### config.mk
export PLATFORM = ihp-sg13g2
export DESIGN_NAME = spi_master
export DESIGN_NICKNAME = d
export VERILOG_FILES = /design/src/rtl/spi_pkg.sv /design/src/rtl/spi_clk_gen.sv /design/src/rtl/spi_master.sv
export SDC_FILE = /design/constraint.sdc
export NUM_CORES = 1
export LEC_CHECK = 0
export BUFFER_PORTS_ARGS = -buffer_cell sg13g2_buf_4
export CAP_MARGIN = 40
export CORE_AREA = 20 20 101 104
export CTS_BUF_LIST = sg13g2_buf_4 sg13g2_buf_8 sg13g2_buf_16
export CTS_CLUSTER_DIAMETER = 200
export DETAILED_ROUTE_END_ITERATION = 10
export DIE_AREA = 0 0 121 124
export HOLD_SLACK_MARGIN = 0.03
export PLACE_DENSITY = 0.83
export SKIP_LAST_GASP = 1
export SYNTH_ARGS = -nofsm -noshare
export SYNTH_HDL_FRONTEND = slang
export SYNTH_SLANG_ARGS = --single-unit
### constraint.sdc
create_clock -name clk -period 1.2 [get_ports clk]
set_input_delay 0 -clock clk [delete_from_list [all_inputs] [get_ports clk]]
set_output_delay 0 -clock clk [all_outputs]
set_load 0.02 [all_outputs]
### src/rtl/spi_pkg.sv
// Shared SPI definitions: FSM state encoding, mode enumeration and mode helpers.
// Both the master and a future slave import this package.
package spi_pkg;

  typedef enum logic [1:0] {
    ST_IDLE  = 2'd0,
    ST_LEAD  = 2'd1,
    ST_XFER  = 2'd2,
    ST_TRAIL = 2'd3
  } spi_state_e;

  // Mode number is {CPOL, CPHA}.
  typedef enum logic [1:0] {
    SPI_MODE0 = 2'd0,
    SPI_MODE1 = 2'd1,
    SPI_MODE2 = 2'd2,
    SPI_MODE3 = 2'd3
  } spi_mode_e;

  function automatic spi_mode_e spi_mode(input logic cpol, input logic cpha);
    return spi_mode_e'({cpol, cpha});
  endfunction

  // Modes 0 and 2 sample on the leading SCK edge, modes 1 and 3 on the trailing edge.
  function automatic logic spi_samples_on_lead(input spi_mode_e mode);
    return (mode == SPI_MODE0) || (mode == SPI_MODE2);
  endfunction

endpackage

### src/rtl/spi_clk_gen.sv
// SCK half-period generator. While enabled, SCK toggles every CLK_DIV clk cycles.
// lead_edge/trail_edge are high in the clk cycle whose closing rising edge
// toggles SCK, so the master can act on the same clk edge as the SCK change.
module spi_clk_gen #(
  parameter int CLK_DIV = 2,
  parameter int CPOL    = 0
) (
  input  logic clk,
  input  logic rst_n,
  input  logic enable,
  output logic lead_edge,
  output logic trail_edge,
  output logic sck
);

  localparam int            CW       = $clog2(CLK_DIV + 1);
  localparam logic [CW-1:0] LAST     = CW'(CLK_DIV - 1);
  localparam logic          IDLE_LVL = 1'(CPOL);

  logic [CW-1:0] cnt_q, cnt_d;
  logic          sck_q, sck_d;
  logic          tick;

  // Half-period counter wraps at CLK_DIV-1; SCK toggles on the wrap, parks at CPOL when disabled.
  always_comb begin
    tick  = enable && (cnt_q == LAST);
    cnt_d = '0;
    sck_d = IDLE_LVL;
    if (enable) begin
      cnt_d = tick ? '0 : cnt_q + 1'b1;
      sck_d = tick ? ~sck_q : sck_q;
    end
  end

  // Counter and SCK registers.
  always_ff @(posedge clk or negedge rst_n) begin
    if (!rst_n) begin
      cnt_q <= '0;
      sck_q <= IDLE_LVL;
    end else begin
      cnt_q <= cnt_d;
      sck_q <= sck_d;
    end
  end

  assign lead_edge  = tick && (sck_q == IDLE_LVL);
  assign trail_edge = tick && (sck_q != IDLE_LVL);
  assign sck        = sck_q;

endmodule

### src/rtl/spi_master.sv
// SPI master: LSB-first frames of DATA_LENGTH bits in any CPOL/CPHA mode.
// SS is held low for (2*DATA_LENGTH+2)*CLK_DIV cycles: one half-period of lead-in,
// 2*DATA_LENGTH SCK half-periods, one half-period of tail.
module spi_master
  import spi_pkg::*;
#(
  parameter int DATA_LENGTH = 8,
  parameter int CPOL        = 0,
  parameter int CPHA        = 0,
  parameter int CLK_DIV     = 2
) (
  input  logic                   clk,
  input  logic                   rst_n,
  input  logic                   start,
  input  logic [DATA_LENGTH-1:0] data_in,
  output logic                   busy,
  output logic                   done,
  output logic [DATA_LENGTH-1:0] data_out,
  output logic                   SS,
  output logic                   SCK,
  output logic                   MOSI,
  input  logic                   MISO
);

  localparam int               N         = DATA_LENGTH;
  localparam int               HW        = $clog2(CLK_DIV + 1);
  localparam int               EW        = $clog2(2 * N);
  localparam logic [HW-1:0]    HALF_LAST = HW'(CLK_DIV - 1);
  localparam logic [EW-1:0]    EDGE_LAST = EW'(2 * N - 1);
  localparam spi_mode_e        MODE      = spi_mode(1'(CPOL), 1'(CPHA));
  localparam logic             SAMP_LEAD = spi_samples_on_lead(MODE);
  localparam logic             SHIFT_LEAD = 1'(CPHA);

  spi_state_e    state_q, state_d;
  logic [HW-1:0] hcnt_q, hcnt_d;
  logic [EW-1:0] ecnt_q, ecnt_d;
  logic [N-1:0]  tx_q, tx_d;
  logic [N-1:0]  rx_q, rx_d;
  logic [N-1:0]  dout_q, dout_d;
  logic          mosi_q, mosi_d;
  logic          done_q, done_d;
  logic          ss_q, ss_d;
  logic          miso_meta_q, miso_sync_q;
  logic [1:0]    samp_q;

  logic lead_edge, trail_edge, any_edge, final_edge, sample_edge, half_end;

  spi_clk_gen #(
    .CLK_DIV (CLK_DIV),
    .CPOL    (CPOL)
  ) u_clk_gen (
    .clk        (clk),
    .rst_n      (rst_n),
    .enable     (state_q == ST_XFER),
    .lead_edge  (lead_edge),
    .trail_edge (trail_edge),
    .sck        (SCK)
  );

  // Next-state logic: FSM sequencing, TX shifting, RX capture and frame completion.
  always_comb begin
    state_d = state_q;
    hcnt_d  = '0;
    ecnt_d  = ecnt_q;
    tx_d    = tx_q;
    rx_d    = rx_q;
    dout_d  = dout_q;
    mosi_d  = mosi_q;
    done_d  = 1'b0;

    half_end    = (hcnt_q == HALF_LAST);
    any_edge    = lead_edge || trail_edge;
    final_edge  = any_edge && (ecnt_q == EDGE_LAST);
    sample_edge = SAMP_LEAD ? lead_edge : trail_edge;

    // A sample strobe delayed by the two synchronizer stages picks up the MISO
    // level that was present at the SCK sample edge itself. The final sample
    // lands no later than the done edge except for CPHA=1 with CLK_DIV=1.
    if (samp_q[1]) begin
      rx_d        = rx_q >> 1;
      rx_d[N-1]   = miso_sync_q;
    end

    unique case (state_q)
      ST_IDLE: begin
        if (start) begin
          state_d = ST_LEAD;
          ecnt_d  = '0;
          if (SHIFT_LEAD) begin
            tx_d   = data_in;
            mosi_d = 1'b0;
          end else begin
            tx_d   = data_in >> 1;
            mosi_d = data_in[0];
          end
        end
      end
      ST_LEAD: begin
        hcnt_d = half_end ? '0 : hcnt_q + 1'b1;
        if (half_end) state_d = ST_XFER;
      end
      ST_XFER: begin
        if (any_edge) ecnt_d = final_edge ? '0 : ecnt_q + 1'b1;
        if ((SHIFT_LEAD && lead_edge) || (!SHIFT_LEAD && trail_edge && !final_edge)) begin
          mosi_d = tx_q[0];
          tx_d   = tx_q >> 1;
        end
        if (final_edge) state_d = ST_TRAIL;
      end
      ST_TRAIL: begin
        hcnt_d = half_end ? '0 : hcnt_q + 1'b1;
        if (half_end) begin
          state_d = ST_IDLE;
          done_d  = 1'b1;
          dout_d  = rx_d;
          mosi_d  = 1'b0;
          tx_d    = '0;
        end
      end
      default: state_d = ST_IDLE;
    endcase

    ss_d = (state_d == ST_IDLE);
  end

  // Frame state registers; reset parks the interface idle even mid-frame.
  always_ff @(posedge clk or negedge rst_n) begin
    if (!rst_n) begin
      state_q <= ST_IDLE;
      hcnt_q  <= '0;
      ecnt_q  <= '0;
      tx_q    <= '0;
      rx_q    <= '0;
      dout_q  <= '0;
      mosi_q  <= 1'b0;
      done_q  <= 1'b0;
      ss_q    <= 1'b1;
      samp_q  <= '0;
    end else begin
      state_q <= state_d;
      hcnt_q  <= hcnt_d;
      ecnt_q  <= ecnt_d;
      tx_q    <= tx_d;
      rx_q    <= rx_d;
      dout_q  <= dout_d;
      mosi_q  <= mosi_d;
      done_q  <= done_d;
      ss_q    <= ss_d;
      samp_q  <= {samp_q[0], sample_edge};
    end
  end

  // Two-flop synchronizer for the asynchronous MISO input.
  always_ff @(posedge clk or negedge rst_n) begin
    if (!rst_n) begin
      miso_meta_q <= 1'b0;
      miso_sync_q <= 1'b0;
    end else begin
      miso_meta_q <= MISO;
      miso_sync_q <= miso_meta_q;
    end
  end

  assign SS       = ss_q;
  assign busy     = ~ss_q;
  assign done     = done_q;
  assign data_out = dout_q;
  assign MOSI     = mosi_q;

endmodule

; After elaboration in Yosys (flattened, before gate mapping)
; Index checks and enable logic that the tools add are counted.
; Widths: inputs -> output; s select.
[totals]
register_bits = 42
latch_bits = 0
ramBits = 0
rom_bits = 0
input_bits = 12
out_inout_bits = 13
word_cells = 71
n_memories = 0
[op_classes]
n_addsub = 3
mul = 0
div_mod_pow = 0
magnitude_cmp = 0
eq_ne = 11
shift = 0
muxes = 26
n_bitwise = 2
reduce_logical = 15
[ops]
columns = operator, n
row1 = $mux 8, 4
row2 = $pmux 8 s3, 1
row3 = $mux 2, 8
row4 = $mux 4, 3
row5 = $ne 2x2->1 const B, 5
row6 = $pmux 2 s4, 1
row7 = $pmux 4 s2, 1
row8 = $mux 1, 7
row9 = $eq 2x1->1 const B, 3
row10 = $logic_and 1x1->1, 5
row11 = $add 2x1->2 const B, 2
row12 = $add 4x1->4 const B, 1
row13 = $eq 2x2->1 const B, 2
row14 = $eq 4x4->1 const B, 1
row15 = $logic_not 2->1, 2
row16 = $reduce_and 4->1, 1
row17 = $pmux 1 s3, 1
row18 = $reduce_and 3->1, 1
row19 = $reduce_bool 3->1, 1
row20 = $not 1->1, 2
row21 = $reduce_and 2->1, 1
row22 = $reduce_bool 2->1, 1
row23 = $reduce_or 2->1, 1
row24 = $logic_not 1->1, 1
row25 = $logic_or 1x1->1, 1

; Longest topological paths before layout
; Gate-level depths: netlist of run 1.
[depth]
ltp_word = 9
ltp_mapped = 7
mapped_depth_nobuf = 4

; Cells and area by module
; A second synthesis of run 1 with hierarchy kept.
[unflattened]
hier_cells = 133
hier_area_um2 = 3128.0
[by_module_without_submodules]
columns = module, n_inst, cells_each, area_per_inst_um2, seq_area_each_um2
row1 = spi_master, 1, 120, 2881.2, 1861.6
row2 = spi_clk_gen, 1, 13, 246.8, 147.0

; Least setup slack after synthesis of run 1
; No wires, ideal clock.
[synth_timing]
kind = register to register
start = register u_clk_gen.cnt_q[0]
end = register tx_q[2]
arrival_time_ps = 806
t_required_ps = 1072
slack_ps = 266
path_stages_with_launch = 6
path_buffers = 1
period_less_slack_ps = 934
path_cell_list = dfrbpq_1 nor2b_2 nand4_1 a21o_1 buf_4 a22oi_1
[synth_via]
elab_chain_cells = 9
[synth_rtl]
columns = element, line
row1 = start: declaration, spi_clk_gen.sv:20  ; logic [CW-1:0] cnt_q, cnt_d;
row2 = start signal: assignment, spi_clk_gen.sv:41  ; cnt_q <= cnt_d;
row3 = $eq 2x1->1 (*), spi_clk_gen.sv:26  ; tick = enable && (cnt_q == LAST);
row4 = $logic_and 1x1->1 (*), spi_clk_gen.sv:26
row5 = $logic_and 1x1->1 (on tied branches), "spi_clk_gen.sv:46, spi_clk_gen.sv:47"
row6 = $logic_or 1x1->1, spi_master.sv:72  ; any_edge = lead_edge || trail_edge;
row7 = $logic_and 1x1->1, spi_master.sv:73  ; final_edge = any_edge && (ecnt_q == EDGE_LAST);
row8 = $logic_not 1->1, spi_master.sv:104  ; if ((SHIFT_LEAD && lead_edge) || (!SHIFT_LEAD && trail_edge && !final_edge)) begin
row9 = $logic_and 1x1->1 (*), spi_master.sv:104
row10 = $ne 2x2->1 (no source line) (*), --
row11 = $reduce_and 4->1 (no source line) (*), --
row12 = end signal: assignment, spi_master.sv:143  ; tx_q <= tx_d;
row13 = end: declaration, spi_master.sv:37  ; logic [N-1:0] tx_q, tx_d;
; Mark *: on every way between the ends. The rest lies on a longest branch, timed or not.
; A chain may end at the register's enable or synchronous reset.

; Worst setup path after layout of run 1
[layout_timing]
start = register u_clk_gen.cnt_q[0]
end = register mosi_q (netlist: MOSI)
[layout_via]
elab_chain_cells = 9
[layout_rtl]
columns = element, line
row1 = $eq 2x1->1 (*), spi_clk_gen.sv:26
row2 = $logic_and 1x1->1 (*), spi_clk_gen.sv:26
row3 = $logic_and 1x1->1 (on tied branches), "spi_clk_gen.sv:46, spi_clk_gen.sv:47"
row4 = $logic_or 1x1->1, spi_master.sv:72
row5 = $logic_and 1x1->1, spi_master.sv:73
row6 = $logic_not 1->1, spi_master.sv:104
row7 = $logic_and 1x1->1 (*), spi_master.sv:104
row8 = $ne 2x2->1 (no source line) (*), --
row9 = $reduce_and 4->1 (no source line) (*), --
row10 = end signal: assignment, spi_master.sv:146  ; mosi_q <= mosi_d;
row11 = end: declaration, spi_master.sv:40  ; logic mosi_q, mosi_d;
; Marked as above.

==> results of run 1 <==
[worst min-delay path, delay by kind of cell]
family / cells / cell delay, ns
buffers and inverters: 2 / 0.09
AOI/OAI and AO/OA: 3 / 0.18
[metal layers]
metal,GRT usage [%],up-vias,share of wire (%)
Metal1,-,643,-
Metal2,12.9,530,57
Metal4,0,0,1.9
Metal5,0,-,0
Metal3,6.88,26,41
[path summary, 6_finish.rpt]
| check | startpoint | endpoint | slack [ns] | depth (start not counted) |
|---|---|---|---|---|
| setup / recovery | u_clk_gen.cnt_q[0] | MOSI | 0.07 | 4 |
| hold / removal | data_in[0] | MOSI | 0.07 | 5 |
| setup reg to reg | u_clk_gen.cnt_q[0] | MOSI | 0.07 | 4 |
| hold reg to reg | samp_q[0] | samp_q[1] | 0.20 | 0 |
| max in group asynchronous | rst_n | tx_q[4] | 0.56 | 3 |
| min in group asynchronous | rst_n | state_q[0] | 0.35 | 2 |
[registers in the layout, summed over array words and instances (netlist names), 2 cells and up]
name             cells
state_q              2
rx_q                 8
samp_q               2
ecnt_q               4
tx_q                 7
hcnt_q               2
data_out             8
u_clk_gen.cnt_q      2
[synth_stat cells]
cell / n / area, sq um
buf_8: 3 / 70.8
nand3_1: 3 / 27.2
o21ai_1: 5 / 45.4
and2_2: 1 / 10.9
buf_1: 2 / 14.5
nor2_1: 12 / 87.1
a21oi_1: 6 / 54.4
mux2_1: 16 / 290
inv_1: 12 / 65.3
and2_1: 2 / 18.1
nor3_1: 5 / 45.4
buf_2: 1 / 9.07
dfrbpq_1: 41 / 2010
buf_4: 1 / 14.5
nand2_2: 1 / 10.9
a22oi_1: 14 / 152
a21o_1: 1 / 12.7
nand2b_1: 7 / 63.5
nand3b_1: 1 / 12.7
nor2b_1: 2 / 18.1
inv_2: 1 / 7.26
mux2_2: 1 / 20.0
nand2_1: 6 / 43.5
or4_1: 1 / 14.5
nand4_1: 3 / 32.7
xnor2_1: 2 / 29.0
nor2b_2: 1 / 12.7
[report_power, final]
| part | total [mW] | internal, mW | switching, mW |
|---|---|---|---|
| logic | 1.15 | 0.543 | 0.612 |
| registers | 2.69 | 2.48 | 0.204 |
| clock network | 0.610 | 0.293 | 0.317 |
[through the flow]
stage | hold WS [ns] | std cells | cell area, sq um
2_1_floorplan | 0.0322 | 151 | 3190
3_3_place_gp | 0.0929 | 179 | 3520
3_5_place_dp | 0.0931 | 179 | 3520
4_1_cts | 0.0650 | 199 | 3750
5_1_grt | 0.0711 | 199 | 3750
6_report | 0.0747 | 199 | 3750
[layout make-up]
class	count	area (sq um)	share of cell area, %
Clock buffer	9	131	3.48
Clock inverter	7	38.1	1.01
Inverter	13	72.6	1.93
Multi-Input combinational cell	90	1000	26.7
Sequential cell	41	2010	53.5
Timing Repair Buffer	39	503	13.4
[layout by cell type (no fill, tap or decap), types with 2 or more instances in the layout]
cell	instances
a22oi_1	14
nand4_1	3
inv_1	19
xnor2_1	2
and2_1	2
nor3_1	5
nor2b_1	2
nand3_1	3
nand2b_1	7
a21oi_1	6
buf_4	34
o21ai_1	5
buf_1	9
dfrbpq_1	41
mux2_1	16
dlygate4sd3_1	4
nand2_1	6
nor2_1	12
[logic make-up after synthesis]
logic type,count (synthesis)
simple gates,45
flops,41
compound gates,26
buf+inv,20
mux,17
xor+xnor,2
==> metrics.md, run 1 <==
| Metric | Value |
|---|---|
| Status | `finished clean` |
| Data arrival, critical path | `1.22 ns` |
| WL Metal2 | `about 2800 um` |
| Share of layout cells above drive strength 1 | `between 20 and 25%` |
| CP Capture Type | `flop` |
| Site row count | `21` |
| Die width | `121 um` |
| CP startpoint kind | `flop` |
| Final core utilization | `slightly below 60%` |
| Worst path max stage delay | `approximately 0.26 ns` |
| Avg Synthesized Cell Area | `21.1 sq um` |
| Pwr dens | `1190 nW/um^2` |
| Grt ovf | `0` |
| Final hold viol count | `0` |
| Initial antenna violation count | `0` |
| Post-cts sizing count | `0` |
| Critical path required time | `1.29 ns` |
| Worst Hold Class | `input pin to flop` |
| Initial core utilization | `around 50%` |
| Filler cells | `between 300 and 400` |
| Final setup fails | `0` |
| Tap Cells | `0` |
| ANT nets after route | `0` |
| RSZ-0062 raised after global routing | `no` |
| Compound-gate portion of the synthesized area | `slightly above 8%` |
| Post-CTS Setup Inserts | `0` |
| MaxCap Viol Count | `0` |
| DR vias | `approximately 1,200` |
| Die Ht | `approximately 120 um` |
| Metal3 routed WL | `approximately 2000 um` |
| WS Path Type | `flop to flop` |
| Number of synthesized register bits | `a little over 40` |
| Post-synthesis mux area share | `approximately 10%` |
| Syn_nets | `around 160` |
| Dpl ws | `roughly 0.094 ns` |
| Slowest cell on crit path | `a21o_1` |
| Final nets | `between 200 and 250` |
| Layout area overhead | `17.6%` |
| Unique masters post-synth | `27` |
| Total clock sinks | `41` |
| F_max | `between 800 and 900 MHz` |
| Pin count of the biggest net entering global routing | `9` |
| Area of the core | `roughly 6400 sq um` |
| IR drop worst, VDD | `approximately 8.2 mV` |
| Leak pwr | `about 190 nW` |
| Die area | `roughly 15,000 sq um` |
| Final Power | `around 4.5 mW` |
| Largest family of logic cells by synthesized area | `simple AND/OR/NAND/NOR gates` |
| Number of diodes | `0` |
| Pins over their fanout limit | `0` |
| Gr usage total | `4.78%` |
| Tmin final | `between 1 and 1.5 ns` |
| Warnings from Yosys | `1` |
| Metal4 Wirelength | `about 90 um` |
| Top Ports | `25` |
| Initial drt markers | `77` |
| Worst Skew | `~0.0047 ns` |
| Post-DP HPWL | `3730 um` |
| Clock slew at reported path FFs | `roughly 0.04 ns` |
| Vias in the first global route | `1,234` |
| H-tree depth | `3` |
| Simple-gate area share of the yosys netlist | `roughly 12%` |
| Worst Path Buf+Inv | `0` |
| Crit path cell chain | `nor2b_2 > nand4_1 > a21o_1 > a22oi_1` |
| Slew of the pin with the lowest slew margin | `0.228 ns` |
| CP max FO | `7` |
| CTS tree | `done` |
| Clock buffer depth | `2` |
| # port buffers | `24` |
| GPL Wtd Cong | `approximately 0.47` |
| Clock Latency Late Sink | `between 0.2 and 0.25 ns` |
| Post-Syn Instances | `151` |
| Wire per inst | `around 25 um` |
| Period utilization | `around 94%` |
| Max Slew Vio Count | `0` |
| XOR/XNOR Fraction of Synth Area | `less than 1%` |
| Final wirelength | `4910 um` |
| CTS root buffer | `buf_4` |
| Clock buffers created by TritonCTS | `9` |
| Setup_tns | `0 ns` |
| # hold bufs at CTS | `4` |
| Post-route setup slack | `~0.073 ns` |
| Via density | `between 6 and 7` |
| Relative slew slack | `90.9%` |
| First-pass GRT wire length | `between 7000 and 8000 um` |
| Post-Syn Area | `between 3000 and 4000 sq um` |
| CP delay by family, top | `simple AND/OR/NAND/NOR gates` |
| Register area share after synthesis | `between 60% and 70%` |
| Pre-antenna DRT Iters | `4` |
| DRC Markers | `0` |
No activity file was read; power rests on OpenSTA's default activity.
==> inputs of run 2 (changes only) <==
--- a/config.mk
+++ b/config.mk
@@ -5,15 +5,16 @@
 export SDC_FILE = /design/constraint.sdc
 export NUM_CORES = 1
 export LEC_CHECK = 0
+export ABC_AREA = 1
 export BUFFER_PORTS_ARGS = -buffer_cell sg13g2_buf_4
 export CAP_MARGIN = 40
-export CORE_AREA = 20 20 101 104
+export CORE_AREA = 20 20 102 105
 export CTS_BUF_LIST = sg13g2_buf_4 sg13g2_buf_8 sg13g2_buf_16
 export CTS_CLUSTER_DIAMETER = 200
 export DETAILED_ROUTE_END_ITERATION = 10
-export DIE_AREA = 0 0 121 124
+export DIE_AREA = 0 0 122 125
 export HOLD_SLACK_MARGIN = 0.03
-export PLACE_DENSITY = 0.83
+export PLACE_DENSITY = 0.85
 export SKIP_LAST_GASP = 1
 export SYNTH_ARGS = -nofsm -noshare
 export SYNTH_HDL_FRONTEND = slang
==> constraint.sdc (replaced) <==
create_clock -name clk -period 0.93 [get_ports clk]
set_input_delay 0 -clock clk [delete_from_list [all_inputs] [get_ports clk]]
set_output_delay 0 -clock clk [all_outputs]
set_load 0.02 [all_outputs]
==> metrics.md, run 2 <==
| Metric | Value |
|---|---|
| Pre-antenna DRT Iters | `4` |
| Synth top area share | `between 60% and 70%` |
| Clock buffer depth | `2` |
| Tap Cells | `0` |
| # port buffers | `24` |
| Clock Latency Late Sink | `between 0.2 and 0.25 ns` |
| Final nets | `250` |
| Cell Area, Placed | `approximately 3600 sq um` |
| Final Power | `between 6 and 7 mW` |
| Most frequent cells in the layout | `35 x dfrbpq_1, 33 x buf_4, 25 x buf_1, 24 x nand2_1, 22 x inv_1` |
| Hold_ws | `0.0289 ns` |
| CP max FO | `5` |
| Site row count | `21` |
| Final setup fails | `0` |
| CP Capture Type | `flop` |
| DR vias | `approximately 1,300` |
| Via density | `5.18` |
| Layout area overhead | `28.9%` |
| CP startpoint kind | `flop` |
| CTS tree | `done` |
| Final hold viol count | `0` |
| Total clock sinks | `between 40 and 50` |
| Number of diodes | `0` |
| Avg Synthesized Cell Area | `between 15 and 20 sq um` |
| GPL Wtd Cong | `0.500` |
| First-pass GRT wire length | `between 7000 and 8000 um` |
| Gr usage total | `under 10%` |
| Filler cells | `about 300` |
| Max Slew Vio Count | `0` |
| MaxCap Viol Count | `0` |
| Top Ports | `25` |
| Data arrival, critical path | `1.00 ns` |
| Post-Syn Instances | `between 150 and 200` |
| Pin count of the biggest net entering global routing | `9` |
| Leak pwr | `about 180 nW` |
| Post-route setup slack | `0.0298 ns` |
| Die Ht | `approximately 130 um` |
| CTS root buffer | `buf_4` |
| Dpl ws | `-0.0510 ns` |
| Final core utilization | `about 64%` |
| Clock slew at reported path FFs | `0.04 ns` |
| Post-DP HPWL | `approximately 3500 um` |
| Top-count cell post-synth | `dfrbpq_1` |
| Grt ovf | `0` |
| DRC Markers | `0` |
| Commonest non-fill, non-tap cell in the layout | `dfrbpq_1` |
| Area of the core | `6480 sq um` |
| Vias in the first global route | `between 1,000 and 1,500` |
| FF/Latch Area | `2020 sq um` |
| ANT nets after route | `0` |
| Die width | `about 120 um` |
| H-tree depth | `3` |
| Register area share after synthesis | `between 60% and 70%` |
| Initial antenna violation count | `0` |
| Warnings from Yosys | `1` |
| Yosys top cell by area | `dfrbpq_1` |
| RSZ-0062 raised after global routing | `yes` |
| Status | `finished clean` |
| List of most frequent post-synthesis cells | `41 x dfrbpq_1, 32 x nand2_1, 16 x inv_1` |
| Die area | `about 15,000 sq um` |
| Number of synthesized register bits | `41` |
| Unique masters post-synth | `23` |
| Wire per inst | `about 20 um` |
| Tmin final | `about 0.90 ns` |
| Worst Hold Class | `input pin to flop` |
| Initial core utilization | `49.7%` |
| Post-Syn Area | `~3200 sq um` |
| Synth top area cells | `dfrbpq_1 62%, mux2_1 7.9%, nand2_1 7.2%` |
| IR drop worst, VDD | `about 11 mV` |
| Pins over their fanout limit | `0` |
| WS Path Type | `flop to flop` |
| Period utilization | `96.8%` |
| Final wirelength | `between 4000 and 5000 um` |
| Relative slew slack | `between 90% and 100%` |
| F_max | `about 1100 MHz` |
| Final Instance Area | `about 4100 sq um` |
| Area of the multi-input gates | `between 1000 and 1500 sq um` |
| Worst Skew | `between 0.004 and 0.005 ns` |
| Share of layout cells above drive strength 1 | `between 30% and 40%` |
| Main synth FF type | `dfrbpq_1` |
| Pwr dens | `approximately 1500 nW/um^2` |
| Critical path required time | `1.03 ns` |
| Syn_nets | `177` |
| Initial drt markers | `68` |
| Slew of the pin with the lowest slew margin | `0.228 ns` |
| Clock buffers created by TritonCTS | `9` |
run 2: cell types whose count changed in the layout (fill, tap and decap cells not counted), sizes merged, moves of 8 or more:
| cell | change |
|---|---|
| nand3 | +10 |
| buf | +23 |
| inv | +8 |
| nand2 | +28 |
| a22oi | -14 |
run 2: logic make-up (layout without fill, tap and decap cells):
| logic type | after synthesis | after routing | share of synthesized area [%] |
|---|---|---|---|
| XOR/XNOR | 1 | 1 | 0.451 |
| flip-flops | 41 | 41 | 62.4 |
| AO/OA/AOI/OAI | 16 | 16 | 4.51 |
| buffers and inverters | 25 | 103 | 7.05 |
| multiplexers | 14 | 14 | 7.90 |
| AND/OR/NAND/NOR | 68 | 68 | 17.7 |
run 2: metal layers:
layer	global-route usage, %	up-vias	wire length [um]
Metal1	-	714	-
Metal2	11.0	525	2690
Metal5	0	-	0
Metal4	0	0	81
Metal3	7.51	19	2020
run 2: worst paths after layout:
| check | startpoint | end | slack, ns | cells past startpoint |
|---|---|---|---|---|
| min | data_in[2] | tx_q[1] | 0.03 | 5 |
| min reg2reg | miso_meta_q | miso_sync_q | 0.20 | 0 |
| max | state_q[1] | ecnt_q[1] | 0.03 | 9 |
| max reg2reg | state_q[1] | ecnt_q[1] | 0.03 | 9 |
| min in group asynchronous | rst_n | tx_q[5] | 0.36 | 2 |
| max in group asynchronous | rst_n | data_out[1] | 0.27 | 4 |
run 2: power by group:
| group | internal [mW] | switching, mW | total [mW] |
|---|---|---|---|
| Sequential | 3.33 | 0.260 | 3.59 |
| Combinational | 1.06 | 0.926 | 1.98 |
| Clock | 0.378 | 0.394 | 0.772 |
run 2: stage by stage:
stage | setup TNS, ns | instances
after floorplan | 0 | 165
after global placement | 0 | 205
after detailed placement | -0.356 | 205
after CTS | 0 | 230
after global routing | -0.117 | 243
final | 0 | 243
run 2: layout make-up:
type / instances / area share, %
clock buffers: 9 / 3.15
flip-flops and latches: 41 / 48.7
inverters: 21 / 3.46
multi-input cells: 99 / 24.5
clock inverters: 7 / 0.919
repair buffers: 66 / 19.3
run 2: critical path, stage by stage, from the launching register on:
cell and delay (ns):
dfrbpq_2 0.22, inv_8 0.03, nor2_2 0.10, buf_2 0.11, nand2b_2 0.05, nand2_2 0.06, inv_2 0.05, nor2_2 0.06
nor2_1 0.04, nor2_1 0.06
run 2: timing repair:
item	in CTS	in global routing
hold buffers	8	0
setup endpoints to repair	14	18
gates resized for setup	2	18
pin swaps	1	9
setup buffers	1	13
hold endpoints to repair	9	0
==> inputs of run 3 (changes only) <==
--- a/config.mk
+++ b/config.mk
@@ -18,4 +18,5 @@
 export SKIP_LAST_GASP = 1
 export SYNTH_ARGS = -nofsm -noshare
 export SYNTH_HDL_FRONTEND = slang
+export SYNTH_HIERARCHICAL = 1
 export SYNTH_SLANG_ARGS = --single-unit
==> metrics.md, run 3 <==
| Metric | Value |
|---|---|
| Status | `finished with violations` |
| Failing checks | `setup timing` |
| Post-Syn Area | `between 3000 and 4000 sq um` |
| Largest family of logic cells by synthesized area | `simple AND/OR/NAND/NOR gates` |
| Post-synthesis mux area share | `a little under 8%` |
| Data arrival, critical path | `roughly 1.1 ns` |
| Share of layout cells above drive strength 1 | `between 30% and 40%` |
| Unique masters post-synth | `19` |
| Die Ht | `roughly 130 um` |
| Most frequent cells in the layout | `39 x dfrbpq_1, 34 x buf_4, 26 x buf_1, 23 x nand2_2, 22 x inv_1` |
| Pwr dens | `about 1400 nW/um^2` |
| Tmin final | `a little over 1 ns` |
| CP startpoint kind | `flop` |
| Slowest cell on crit path | `dfrbpq_2` |
| Worst Hold Class | `input pin to flop` |
| Via density | `5.21` |
| Pin count of the biggest net entering global routing | `9` |
| F_max | `between 900 and 1000 MHz` |
| Period utilization | `109%` |
| Critical Path End | `tx_q[5]` |
| Clock buffer depth | `2` |
| DRC Markers | `0` |
| List of most frequent post-synthesis cells | `41 x dfrbpq_1, 31 x nand2_1, 17 x inv_1` |
| WS Path Type | `flop to flop` |
| Number of diodes | `0` |
| Simple-gate area share of the yosys netlist | `just under 20%` |
| Filler cells | `312` |
| Clock slew at reported path FFs | `about 0.050 ns` |
| CP Capture Type | `flop` |
| Warnings from Yosys | `4` |
| Worst path max stage delay | `between 0.15 and 0.2 ns` |
| Total clock sinks | `roughly 40` |
| Gr usage total | `~4.7%` |
| Vias in the first global route | `1,355` |
| Clock buffers created by TritonCTS | `9` |
| CP max FO | `8` |
| Number of synthesized register bits | `41` |
| Relative slew slack | `about nine tenths` |
| Grt ovf | `0` |
| Reg-to-Reg Start | `state_q[0]` |
| Die width | `about 120 um` |
| Critical path required time | `about 1.0 ns` |
| Slew of the pin with the lowest slew margin | `between 0.2 and 0.25 ns` |
| Reg2reg end | `tx_q[5]` |
| WL Metal2 | `about 2700 um` |
| Synth top area cells | `dfrbpq_1 63%, mux2_1 7.9%, nand2_1 7.0%` |
| Crit path cell chain | `inv_2 > nand2_2 > inv_2 > nand2_2 > nor2_2 > nand2_1 > inv_1 > nand2_2 > nand2_2 > buf_8 > nand3_1 > nand2_2` |
| CTS root buffer | `buf_4` |
| Worst R2R Path Depth | `12` |
| Initial drt markers | `45` |
| Register area share after synthesis | `a little over three fifths` |
| Initial antenna violation count | `0` |
| Main synth FF type | `dfrbpq_1` |
| Setup_tns | `-0.865 ns` |
| Metal4 Wirelength | `37 um` |
| IR drop worst, VDD | `approximately 13 mV` |
| H-tree depth | `3` |
| Area of the core | `6480 sq um` |
| R2r setup slk | `-0.09 ns` |
| Synth top area share | `62.5%` |
| Wire per inst | `approximately 20 um` |
| Hold_ws | `about 0.047 ns` |
| Area of the multi-input gates | `1090 sq um` |
| Post-DP HPWL | `~3700 um` |
| Pre-antenna DRT Iters | `4` |
| Syn_nets | `183` |
| DR vias | `between 1,000 and 1,500` |
| Final hold viol count | `0` |
| Initial core utilization | `about half` |
| Site row count | `21` |
| Compound-gate portion of the synthesized area | `between 4 and 5%` |
| Avg Synthesized Cell Area | `approximately 19 sq um` |
| Top Ports | `25` |
| First-pass GRT wire length | `approximately 7800 um` |
| ANT nets after route | `0` |
| Layout area overhead | `30.2%` |
| Die area | `about 15,000 sq um` |
| Critical Path Start | `state_q[0]` |
| Clock Latency Late Sink | `between 0.2 and 0.25 ns` |
| # port buffers | `24` |
| Tap Cells | `0` |
| Max Slew Vio Count | `0` |
| Final nets | `around 250` |
| Final Power | `~6.0 mW` |
| RSZ-0062 raised after global routing | `yes` |
| Final setup fails | `13` |
| Final core utilization | `around 65%` |
| MaxCap Viol Count | `0` |
| CTS tree | `done` |
| Pins over their fanout limit | `0` |
| FF/Latch Area | `2010 sq um` |
| Crit path top cell by count | `nand2_2` |
| GPL Wtd Cong | `~0.5` |
| Commonest non-fill, non-tap cell in the layout | `dfrbpq_1` |
| Top-count cell post-synth | `dfrbpq_1` |
| Metal3 routed WL | `around 2300 um` |
| Post-Syn Instances | `between 150 and 200` |
| Yosys top cell by area | `dfrbpq_1` |
| Post-route setup slack | `-0.0855 ns` |
| Leak pwr | `around 170 nW` |
| XOR/XNOR Fraction of Synth Area | `0%` |
| Final wirelength | `~5000 um` |
| Worst Skew | `0.00453 ns` |
[run 3: cell types whose count changed in the layout (fill, tap and decap cells not counted), sizes merged, moves of 3 or more]
cell / change
nand2: +6
buf: -3
o21ai: +3
inv: +3
nand3: -3
a21oi: -3
[run 3: cell families (layout without fill, tap and decap cells)]
| family | after synthesis | after routing |
|---|---|---|
| AO/OA/AOI/OAI | 16 | 16 |
| buffers and inverters | 27 | 103 |
| flip-flops | 41 | 41 |
| multiplexers | 14 | 14 |
| AND/OR/NAND/NOR | 73 | 73 |
[run 3: metal layers]
layer	share of wire (%)	global-route usage [%]	up-vias
Metal5	0	0	-
Metal4	0.74	0	0
Metal2	54	11.1	557
Metal1	-	-	720
Metal3	45	8.14	10
[run 3: how the worst min path moves through the flow]
stage | startpoint | endpoint | slack (ns) | cells past startpoint
after floorplan | MISO | miso_meta_q | 0.03 | 0
after global placement | MISO | miso_meta_q | 0.09 | 1
after detailed placement | MISO | miso_meta_q | 0.09 | 1
after CTS | data_in[4] | tx_q[3] | 0.03 | 5
after global routing | data_in[4] | tx_q[3] | 0.04 | 5
final | data_in[4] | tx_q[3] | 0.05 | 5
[run 3: final cells by class]
class	instances	share of cell area [%]
repair buffers	63	18.2
clock buffers	9	3.12
inverters	24	3.69
clock inverters	7	0.911
multi-input cells	103	26.0
flip-flops and latches	41	48.1
[run 3: critical path, delay by kind of cell (launching register included)]
kind | cells | cell delay, ns
and+or+nand+nor | 8 | 0.49
DFF | 1 | 0.19
buffers and inverters | 4 | 0.20
[run 3: report_power, final]
| part | internal (mW) | switching (mW) | total (mW) |
|---|---|---|---|
| sequential | 3.20 | 0.226 | 3.43 |
| clock | 0.377 | 0.395 | 0.773 |
| combinational | 0.911 | 0.915 | 1.83 |
[run 3: stage by stage]
step | setup WS (ns) | instance area (sq um) | cells
floorplan | -0.0797 | 3230 | 171
global placement | -0.0576 | 3750 | 216
detailed placement | -0.0807 | 3750 | 216
CTS | -0.0671 | 4070 | 241
global route | -0.147 | 4180 | 247
finish | -0.0855 | 4180 | 247
[run 3: repair_timing]
item                                   4_1_cts  5_1_grt
gates resized for setup                      3       14
endpoints found under the hold margin        8        0
hold buffers                                 8        0
setup buffers                                1        6
pin swaps                                    2        5
setup endpoints to repair                   21       23
